==> config.mk <==
export PLATFORM = ihp-sg13g2
export DESIGN_NAME = mem_access_unit
export DESIGN_NICKNAME = d
export VERILOG_FILES = /design/src/rtl/mem_access_unit.sv
export SDC_FILE = /design/constraint.sdc
export NUM_CORES = 1
export LEC_CHECK = 0
export ABC_AREA = 1
export BUFFER_PORTS_ARGS = -buffer_cell sg13g2_buf_2
export CORE_AREA = 22 22 190 143
export DETAILED_ROUTE_END_ITERATION = 12
export DIE_AREA = 0 0 212 165
export PLACE_DENSITY = 0.87
export SLEW_MARGIN = 15
export SYNTH_ARGS = -nofsm -noshare
export SYNTH_HDL_FRONTEND = slang
export SYNTH_SLANG_ARGS = --single-unit
==> constraint.sdc <==
create_clock -name clk -period 1.2 [get_ports clk]
set_input_delay 0.24 -clock clk [delete_from_list [all_inputs] [get_ports clk]]
set_output_delay 0.24 -clock clk [all_outputs]
set_load 0.05 [all_outputs]
==> src/rtl/mem_access_unit.sv <==
// Data-memory initiator: accepts pipeline load/store requests and runs word-aligned memory cycles.
// Handles SB/SH by read-modify-write and LB/LH/LBU/LHU by lane extraction and extension.
module mem_access_unit #(
  parameter int unsigned ADDR_W        = 16,
  parameter bit          MISALIGN_TRAP = 1'b1
) (
  input  logic              clk,
  input  logic              rst,
  input  logic              req_valid,
  output logic              req_ready,
  input  logic              req_we,
  input  logic [2:0]        req_funct3,
  input  logic [ADDR_W-1:0] req_addr,
  input  logic [31:0]       req_wdata,
  output logic              resp_valid,
  input  logic              resp_ready,
  output logic [31:0]       resp_rdata,
  output logic              resp_err,
  output logic [ADDR_W-1:0] mem_a,
  output logic              mem_we,
  output logic [31:0]       mem_wd,
  input  logic [31:0]       mem_rd,
  output logic              busy
);

  typedef enum logic [1:0] {S_IDLE, S_RD, S_WR, S_RESP} state_e;

  state_e              state_q, state_d;
  logic                we_q, we_d;
  logic [2:0]          f3_q, f3_d;
  logic [1:0]          lane_q, lane_d;
  logic [15:0]         wdata_q, wdata_d;
  logic                req_ready_q, req_ready_d;
  logic                resp_valid_q, resp_valid_d;
  logic                resp_err_q, resp_err_d;
  logic [31:0]         resp_rdata_q, resp_rdata_d;
  logic [ADDR_W-1:0]   mem_a_q, mem_a_d;
  logic                mem_we_q, mem_we_d;
  logic [31:0]         mem_wd_q, mem_wd_d;
  logic                busy_q, busy_d;

  logic                req_illegal, req_misal;
  logic [ADDR_W-1:0]   req_eff_addr;
  logic [4:0]          byte_sh, half_sh;
  logic [7:0]          rd_byte;
  logic [15:0]         rd_half;
  logic [31:0]         load_val, merged;

  // Request decode: legality, alignment and the effective (possibly forced-aligned) address
  always_comb begin
    if (req_we) begin
      req_illegal = req_funct3[2] | (req_funct3[1:0] == 2'b11);
    end else begin
      req_illegal = (req_funct3 == 3'b011) | (req_funct3 == 3'b110) | (req_funct3 == 3'b111);
    end
    req_misal = MISALIGN_TRAP &&
                (((req_funct3[1:0] == 2'b01) && req_addr[0]) ||
                 ((req_funct3[1:0] == 2'b10) && (req_addr[1:0] != 2'b00)));
    req_eff_addr = req_addr;
    if (!MISALIGN_TRAP) begin
      if (req_funct3[1:0] == 2'b01) req_eff_addr[0] = 1'b0;
      if (req_funct3[1:0] == 2'b10) req_eff_addr[1:0] = 2'b00;
    end
  end

  // Lane extraction for loads and lane merge for sub-word stores, little-endian
  always_comb begin
    byte_sh = {lane_q, 3'b000};
    half_sh = {lane_q[1], 4'b0000};
    rd_byte = mem_rd[byte_sh +: 8];
    rd_half = mem_rd[half_sh +: 16];
    case (f3_q[1:0])
      2'b00:   load_val = {{24{~f3_q[2] & rd_byte[7]}}, rd_byte};
      2'b01:   load_val = {{16{~f3_q[2] & rd_half[15]}}, rd_half};
      default: load_val = mem_rd;
    endcase
    merged = mem_rd;
    if (f3_q[1:0] == 2'b00) merged[byte_sh +: 8] = wdata_q[7:0];
    else                    merged[half_sh +: 16] = wdata_q;
  end

  // Next state and next registered outputs
  always_comb begin
    state_d      = state_q;
    we_d         = we_q;
    f3_d         = f3_q;
    lane_d       = lane_q;
    wdata_d      = wdata_q;
    mem_a_d      = mem_a_q;
    mem_wd_d     = '0;
    resp_rdata_d = resp_rdata_q;
    resp_err_d   = resp_err_q;
    case (state_q)
      S_IDLE: begin
        if (req_valid && req_ready_q) begin
          we_d    = req_we;
          f3_d    = req_funct3;
          lane_d  = req_eff_addr[1:0];
          wdata_d = req_wdata[15:0];
          if (req_illegal || req_misal) begin
            state_d      = S_RESP;
            resp_rdata_d = '0;
            resp_err_d   = 1'b1;
          end else begin
            mem_a_d = {req_eff_addr[ADDR_W-1:2], 2'b00};
            if (req_we && (req_funct3[1:0] == 2'b10)) begin
              state_d  = S_WR;
              mem_wd_d = req_wdata;
            end else begin
              state_d = S_RD;
            end
          end
        end
      end
      S_RD: begin
        if (we_q) begin
          state_d  = S_WR;
          mem_wd_d = merged;
        end else begin
          state_d      = S_RESP;
          resp_rdata_d = load_val;
          resp_err_d   = 1'b0;
        end
      end
      S_WR: begin
        state_d      = S_RESP;
        resp_rdata_d = '0;
        resp_err_d   = 1'b0;
      end
      S_RESP: begin
        if (resp_ready) state_d = S_IDLE;
      end
      default: state_d = S_IDLE;
    endcase
    req_ready_d  = (state_d == S_IDLE);
    resp_valid_d = (state_d == S_RESP);
    mem_we_d     = (state_d == S_WR);
    busy_d       = (state_d != S_IDLE);
  end

  always_ff @(posedge clk or negedge rst) begin
    if (!rst) begin
      state_q      <= S_IDLE;
      we_q         <= 1'b0;
      f3_q         <= '0;
      lane_q       <= '0;
      wdata_q      <= '0;
      req_ready_q  <= 1'b0;
      resp_valid_q <= 1'b0;
      resp_err_q   <= 1'b0;
      resp_rdata_q <= '0;
      mem_a_q      <= '0;
      mem_we_q     <= 1'b0;
      mem_wd_q     <= '0;
      busy_q       <= 1'b0;
    end else begin
      state_q      <= state_d;
      we_q         <= we_d;
      f3_q         <= f3_d;
      lane_q       <= lane_d;
      wdata_q      <= wdata_d;
      req_ready_q  <= req_ready_d;
      resp_valid_q <= resp_valid_d;
      resp_err_q   <= resp_err_d;
      resp_rdata_q <= resp_rdata_d;
      mem_a_q      <= mem_a_d;
      mem_we_q     <= mem_we_d;
      mem_wd_q     <= mem_wd_d;
      busy_q       <= busy_d;
    end
  end

  assign req_ready  = req_ready_q;
  assign resp_valid = resp_valid_q;
  assign resp_err   = resp_err_q;
  assign resp_rdata = resp_rdata_q;
  assign mem_a      = mem_a_q;
  assign mem_we     = mem_we_q;
  assign mem_wd     = mem_wd_q;
  assign busy       = busy_q;

endmodule
## Word level (Yosys, flattened, before mapping)

Cells that the tools add are included.

- Register bits: 107
- Output and inout port bits: 85
- Word-level logic and storage cells: 82
- Input bits: 88

- Equal/unequal tests: 15
- Reduce and logical (&&, ||, !) cells: 15
- Add/subtract/negate cells: 2
- Shift operators: 6
- Bitwise operators: 7
- Mux-type cells: 24

Operator list:

| kind | count |
|---|---|
| 2-to-1 mux 32 bit | 8 |
| case mux 32 bit (2 select lines) | 2 |
| case mux 32 bit (3 select lines) | 1 |
| bitwise mux 32 bit | 2 |
| variable shift 16 x 7 -> 32 bit (first input constant) | 1 |
| variable shift 8 x 7 -> 32 bit (first input constant) | 1 |
| indexed part select 16 x 7 -> 32 bit | 1 |
| indexed part select 32 x 6 -> 16 bit | 1 |
| indexed part select 32 x 6 -> 8 bit | 1 |
| indexed part select 8 x 7 -> 32 bit | 1 |
| negation 5 -> 7 bit | 2 |
| equality test 2 bit (second input constant) | 6 |
| 2-to-1 mux 2 bit | 4 |
| case mux 2 bit (4 select lines) | 1 |
| equality test 2 x 1 -> 1 bit (second input constant) | 3 |
| equality test 3 bit (second input constant) | 2 |
| logical NOT 2 bit | 3 |
| inequality test 2 bit (second input constant) | 3 |
| 2-to-1 mux 1 bit | 5 |
| logical AND 1 bit | 4 |
| AND reduction 4 bit | 1 |
| nonzero test 2 bit | 2 |
| equality test 3 x 2 -> 1 bit (second input constant) | 1 |
| OR 1 bit | 3 |
| 7 further kinds | 10 |

## Logic depth before layout (Yosys ltp)

Gate-level depths: netlist of the first run.

- Depth after elaboration: 9
- Mapped depth: 11

## Worst setup path after synthesis of the first run

No wires, ideal clock.

- Path type: reg2reg
- From: register req_ready_q (netlist: req_ready)
- To: register mem_wd_q[29] (netlist: mem_wd[29])
- Arrival time: 979 ps
- Path buffers: 2
- Period minus slack after synthesis: 1096 ps
- Setup time: 117 ps
- Cell stages (with the launch flop): 8
- Path slack: 104 ps
- Data required time: 1083 ps
- Cell sequence: dfrbpq_1 -> nand3_1 -> nor2_2 -> nand3_1 -> buf_4 -> buf_4 -> nand2b_1 -> nand2b_1

- Word-level cells in the longest chain between the ends: 3

RTL lines:

| what | line | text |
|---|---|---|
| from (decl) | 33 | `logic req_ready_q, req_ready_d;` |
| from (signal assigned) | 162 | `req_ready_q <= req_ready_d;` |
| logical AND 1 bit | 95 | `if (req_valid && req_ready_q) begin` |
| 2-to-1 mux 32 bit | 95 |  |
| case mux 32 bit (2 select lines) | 93 | `case (state_q)` |
| named net mem_wd_d[29] | 39 | `logic [31:0] mem_wd_q, mem_wd_d;` |
| to (signal assigned) | 168 | `mem_wd_q <= mem_wd_d;` |
| to (decl) | 39 |  |

The timed path passes the listed nets, and every way through them passes these cells.
A chain may end at the register's enable or synchronous reset.

## Final worst setup path of the first run

- From: register f3_q[1]
- To: register mem_wd_q[30] (netlist: mem_wd[30])

- Word-level cells in the longest chain between the ends: 4

RTL lines:

| what | line | text |
|---|---|---|
| from (decl) | 30 | `logic [2:0] f3_q, f3_d;` |
| from (signal assigned) | 145 | `f3_q <= '0;` |
| from (signal assigned) | 159 | `f3_q <= f3_d;` |
| logical NOT 2 bit | 78 | `if (f3_q[1:0] == 2'b00) merged[byte_sh +: 8] = wdata_q[7:0];` |
| 2-to-1 mux 32 bit | 78 |  |
| 2-to-1 mux 32 bit | 116 | `if (we_q) begin` |
| case mux 32 bit (2 select lines) | 93 |  |
| named net mem_wd_d[30] | 39 |  |

The timed path passes the listed nets, and every way through them passes these cells.

==> results of run 1 <==
state kept, by name (all words and copies together) (netlist names), 2 cells and up:
name        count
f3_q            3
lane_q          2
mem_a          14
mem_wd         32
resp_rdata     32
state_q         2
wdata_q        16
placed cells by master (no fill, tap or decap), types with 5 or more instances in the layout:
cell	instances
a21oi_1	57
a21oi_2	6
a22oi_1	22
buf_1	58
buf_16	16
buf_2	198
buf_4	10
buf_8	7
dfrbpq_1	106
inv_1	60
mux2_1	14
nand2_1	117
nand2_2	9
nand2b_1	18
nand3_1	49
nand3b_1	5
nor2_1	12
nor2_2	11
o21ai_1	112
per-layer routing:
layer	vias to the layer above	global-route usage [%]
Metal5	-	0
Metal4	4	0.197
Metal3	187	17.1
Metal2	2458	23.1
Metal1	2757	-
kinds of logic after synthesis:
kind of cell           Yosys count  synth area share [%]
and+or+nand+nor                227                  18.5
other                            1                0.0710
buffers and inverters          102                  9.53
DFF                            107                  51.3
muxes                           14                  2.48
AOI/OAI and AO/OA              197                  18.2
stage by stage:
| stage | power [W] | worst slack, ns |
|---|---|---|
| finish | 0.0171 | 0.0548 |
| detailed placement | 0.0140 | 0.0119 |
| floorplan | 0.0121 | 0.104 |
| global route | 0.0179 | 0.00121 |
| CTS | 0.0171 | 0.0674 |
| global placement | 0.0139 | 0.0216 |
how the worst min path moves through the flow:
stage,to,slack (ns),depth (start not counted)
6_report,mem_wd[19]$_DFF_PN0_,0.11,3
5_1_grt,mem_wd[19]$_DFF_PN0_,0.09,3
4_1_cts,mem_wd[27]$_DFF_PN0_,0.08,3
3_5_place_dp,resp_rdata[16]$_DFFE_PN0P_,0.29,2
3_3_place_gp,resp_err$_DFFE_PN0P_,0.28,2
2_1_floorplan,wdata_q[15]$_DFFE_PN0P_,0.29,2
layout make-up:
type	instances	area [µm²]	area share, %
Tie cell	2	14.5	0.113
Clock buffer	17	749	5.82
Clock inverter	5	27.2	0.211
Sequential cell	107	5240	40.7
Multi-Input combinational cell	438	4000	31.1
Timing Repair Buffer	272	2500	19.4
Inverter	58	339	2.63
worst max-delay path: cells and delay by family (launching register included):
kind / cells / cell delay, ns
AO/OA/AOI/OAI: 3 / 0.24
buffers and inverters: 2 / 0.38
AND/OR/NAND/NOR: 2 / 0.24
flip-flops: 1 / 0.18
power breakdown:
| part | internal [W] | switching [W] | total [W] |
|---|---|---|---|
| logic | 0.00211 | 0.00464 | 0.00675 |
| registers | 0.00687 | 0.000489 | 0.00736 |
| clock network | 0.00201 | 0.00102 | 0.00303 |
cells in the mapped netlist (all sizes together):
library cell	n
nor2	23
nand2	126
tielo	1
a21oi	63
or2	1
a22oi	22
nand3b	5
buf	44
nor3	3
nor2b	2
nand3	49
inv	58
dfrbpq	107
nand2b	18
o21ai	112
mux2	14
what timing repair did:
item	in CTS	in global routing
setup buffers	0	0
setup endpoints to repair	0	27
resized for setup	0	4
==> results.cfg, run 1 <==
[die]
design.core.area_um2 = 19600
tap_cells = 0
chipHeight_um = 165
die_w_um = 212
dieArea_um2 = 35000
io_pins = 173
rows = 31
start_util_pct = 52.1

[synthesis]
yosysUniqueCellTypes = 26
postSynthCellCount = 648
ys_seq_elements = 107
synth_top_area_cell = dfrbpq_1
synth_top_area_share_pct = 51.3
yosysWarnings = 1
seq_area_frac_synth_pct = 51.3
synth.area.top_cells = dfrbpq_1 (51%), o21ai_1 (9.9%), nand2_1 (8.3%), a21oi_1 (5.1%), nand3_1 (4.3%)
syn_area_um2 = 10200
avgSynthCellArea_um2 = 15.8

[pwr]
ir_worst_vdd_uv = 14800
leakagePower_nw = 520
cellPowerDensity_nw_per_um2 = 1330

[drt]
route.metal4.wl_mm = 1.05
wire_per_inst_um = 29.4
ant_nets = 0
route.detailed.drc = 0
dr.pass1.iters = 4
drt-total-wl_mm = 26.4
top_layer = Metal5
dr.first_iter.drc_count = 338
vias = 5406
dr_wl_metal3_mm = 12.8
wl_metal2_mm = 12.6
viasPerCell = 6.01

[clock_network]
cts_tree = done
cts_buffer_depth = 2
cts_buffers = 17
cts.sinks = 107
htreeDepth = 4
cts-hold-fix-buffers = 0
cts_root_buffer = buf_8
clk_transition_reported_paths_ns = 0.03
insertion_delay_ns = 0.30

[sta]
layout_min_cycle_time_ns = 1.15
hold_slack_ns = 0.108
rsz0062_at_grt = false
hold_violations = 0
setup_viol = 0
finalCritPeriodShare_pct = 95.4
finalClockSkew_ns = 0.0113
tightest_slew_ns = 0.235
drv_fanout = 1
maxSlewHeadroom_pct = 90.6
drv_slew = 0
fmax_mhz = 873
setup_tns_ns = 0

[global_routing]
antenna_found_initial = 0
grt_max_degree = 17
gr-total-overflow = 0
grt_pass1_wl_mm = 38.4
gr-usage-all-layers_pct = 9.93
grt_pass1_vias = 5428

[status]
status = finished, violations left
violations = max-fanout violations

[setup_path]
startpoint_type = flip-flop
worstSetupStartpoint = f3_q[1]$_DFFE_PN0P_
r2r_slack_ns = 0.05
worst_ep_arrival_time_ns = 1.33
r2r-start = f3_q[1]$_DFFE_PN0P_
worstRegToRegCells = 7
cp_slowest_cell = buf_1
timing.rr.end = mem_wd[30]$_DFF_PN0_
critPathMaxFanout = 8
critPathMaxStageDelay_ns = 0.20
worstSetupPathType = flip-flop to flip-flop
worstPathRequired_ns = 1.38
endpoint = mem_wd[30]$_DFF_PN0_
crit_chain = nor2_2 -> buf_1 -> buf_1 -> a21oi_1 -> o21ai_1 -> a21oi_1 -> nand2b_1
worstSetupEndpointType = flip-flop

[placement]
io_buffers = 170
placed_area_um2 = 12100
hpwl_mm = 21.8
gp_congestion = 0.627
placed_cells = 877

[hold_path]
hold_path.class = input port to flip-flop
hold_path.startpoint = req_wdata[19]

[cells_and_area]
nets = 984
num-fill-cells = 963
drive_above_1_share_pct = 29.1
area_delta_synth_final_pct = 26.0
post-route-util_pct = 65.6
stdcell_count = 899
postLayoutCellArea_um2 = 12900
diodes = 0

[job]
maxCapViolCount = 0
(Power assumes the default switching activity.)
==> inputs of run 2 (changes only) <==
--- a/config.mk
+++ b/config.mk
@@ -11,6 +11,7 @@
 export DETAILED_ROUTE_END_ITERATION = 12
 export DIE_AREA = 0 0 212 165
 export PLACE_DENSITY = 0.87
+export REMOVE_ABC_BUFFERS = 1
 export SLEW_MARGIN = 15
 export SYNTH_ARGS = -nofsm -noshare
 export SYNTH_HDL_FRONTEND = slang
==> run 2 against run 1 <==
The flow still finishes with violations (max-fanout violations). Worst setup slack better by 0.00055 ns. Global-route usage down 0.23 points. Hold slack better by 0.0093 ns. Largest power group unchanged. Clock skew down 0.0086 ns. Critical endpoint is now resp_rdata[10]$_DFFE_PN0P_. Register-to-register slack about the same. Routed wire length down 1.1%. Sequential cell count unchanged. Total power up 0.89%. Critical path depth unchanged. Largest cell class unchanged. Die area unchanged.
==> results.cfg, run 2 (synthesis gave the netlist of run 1 again) <==
[sta]
worst_slack_ns = 0.0553
finalCritPeriodShare_pct = 95.4
hold_violations = 0
fmax_mhz = 874
setup_viol = 0
drv_fanout = 1
tightest_slew_ns = 0.316
hold_slack_ns = 0.117
layout_min_cycle_time_ns = 1.14
rsz0062_at_grt = false
maxSlewHeadroom_pct = 87.4
drv_slew = 0
setup_tns_ns = 0
finalClockSkew_ns = 0.00279

[setup_path]
crit_buf_inv = 2
crit_chain = inv_4 -> buf_1 -> nor3_2 -> a22oi_1 -> nand2_1 -> nand2_1 -> o21ai_1
r2r_slack_ns = 0.06
crit_top_cell = nand2_1
worst_ep_arrival_time_ns = 1.31
worstPathRequired_ns = 1.37
cp_top_family = simple AND/OR/NAND/NOR gates
worstSetupPathType = flip-flop to flip-flop
r2r-start = lane_q[1]$_DFFE_PN0P_
worstRegToRegCells = 7
critPathMaxStageDelay_ns = 0.29
worstSetupEndpointType = flip-flop
critPathMaxFanout = 8
startpoint_type = flip-flop
cp_slowest_cell = nor3_2
timing.rr.end = resp_rdata[10]$_DFFE_PN0P_

[cells_and_area]
postLayoutCellArea_um2 = 13000
stdcell_count = 911
area_delta_synth_final_pct = 26.8
diodes = 0
nets = 996
multi_input_area_um2 = 4000
mostFrequentLayoutCells = buf_2 (197), nand2_1 (117), o21ai_1 (112)
num-fill-cells = 961
drive_above_1_share_pct = 28.6
final_common_cell = buf_2
seq_area_um2 = 5240

[die]
rows = 31
design.core.area_um2 = 19600
chipHeight_um = 165
dieArea_um2 = 35000
io_pins = 173
die_w_um = 212
start_util_pct = 52.1
tap_cells = 0

[placement]
gp_congestion = 0.607
io_buffers = 170
pre_cts_ws_ns = -0.0306
placed_cells = 882
hpwl_mm = 21.4
placed_area_um2 = 12100

[clock_network]
cts_buffer_depth = 2
cts_tree = done
clk_transition_reported_paths_ns = 0.03
cts_buffers = 17
htreeDepth = 4
cts_root_buffer = buf_8
insertion_delay_ns = 0.29
cts.sinks = 107

[pwr]
ir_worst_vdd_uv = 21800
leakagePower_nw = 512
cellPowerDensity_nw_per_um2 = 1330

[drt]
wire_per_inst_um = 28.7
vias = 5388
ant_nets = 0
drt-total-wl_mm = 26.2
viasPerCell = 5.91
dr.pass1.iters = 5
dr.first_iter.drc_count = 266
route.detailed.drc = 0

[global_routing]
antenna_found_initial = 0
grt_pass1_vias = 5447
grt_pass1_wl_mm = 38.0
grt_max_degree = 17
gr-total-overflow = 0
gr-usage-all-layers_pct = 9.70

[job]
maxCapViolCount = 0

[status]
violations = max-fanout violations
status = finished, violations left

[hold_path]
hold_end = mem_wd[26]$_DFF_PN0_
hold_path_depth = 3
hold_path.class = input port to flip-flop
hold_path.startpoint = req_wdata[26]
==> run 2: changes by cell type in the layout (fill, tap and decap cells not counted), sizes merged <==
cell	before	now
buf	289	301
==> run 2: per-layer routing <==
layer	track usage, %	wire length (µm)	vias to the layer above
Metal5	0.160	149	-
Metal4	0.289	803	6
Metal3	16.8	12600	133
Metal2	22.2	12600	2467
Metal1	-	-	2782
==> run 2: worst min-delay path: cells and delay by family <==
family	cells	cell delay, ns
buf+inv	1	0.06
simple gates	2	0.08
==> run 2: timing repair <==
action                                  CTS  global route
setup buffers                             0             7
gates resized for setup                   0             5
endpoints found under the setup margin    0            22
hold buffers                              0             0
==> run 2: cell type report <==
type | instances | area share, %
tie cells | 2 | 0.112
multi-input cells | 438 | 30.9
clock inverters | 5 | 0.210
clock buffers | 17 | 5.78
repair buffers | 284 | 20.0
inverters | 58 | 2.63
flip-flops and latches | 107 | 40.4
==> run 2: how the worst max path moves through the flow <==
stage | start | end | slack [ns] | depth (start not counted)
2_1_floorplan | req_ready$_DFF_PN0_ | mem_wd[24]$_DFF_PN0_ | -0.61 | 5
3_3_place_gp | req_funct3[1] | resp_rdata[28]$_DFFE_PN0P_ | 0.02 | 8
3_5_place_dp | req_funct3[1] | resp_rdata[29]$_DFFE_PN0P_ | -0.03 | 8
4_1_cts | state_q[1]$_DFF_PN0_ | resp_rdata[19]$_DFFE_PN0P_ | 0.03 | 7
5_1_grt | lane_q[1]$_DFFE_PN0P_ | resp_rdata[13]$_DFFE_PN0P_ | 0.003 | 8
6_report | lane_q[1]$_DFFE_PN0P_ | resp_rdata[10]$_DFFE_PN0P_ | 0.06 | 7
==> run 2: power breakdown <==
group          switching (W)  internal [W]  total [W]
Clock                0.00101       0.00201    0.00302
Combinational        0.00472       0.00220    0.00692
Sequential          0.000489       0.00687    0.00735
==> run 2: stage by stage <==
step	total power [W]	utilization, %
detailed placement	0.0141	61.7
CTS	0.0172	65.6
global route	0.0180	66.0
finish	0.0173	66.0
floorplan	0.0116	-
global placement	0.0139	61.7
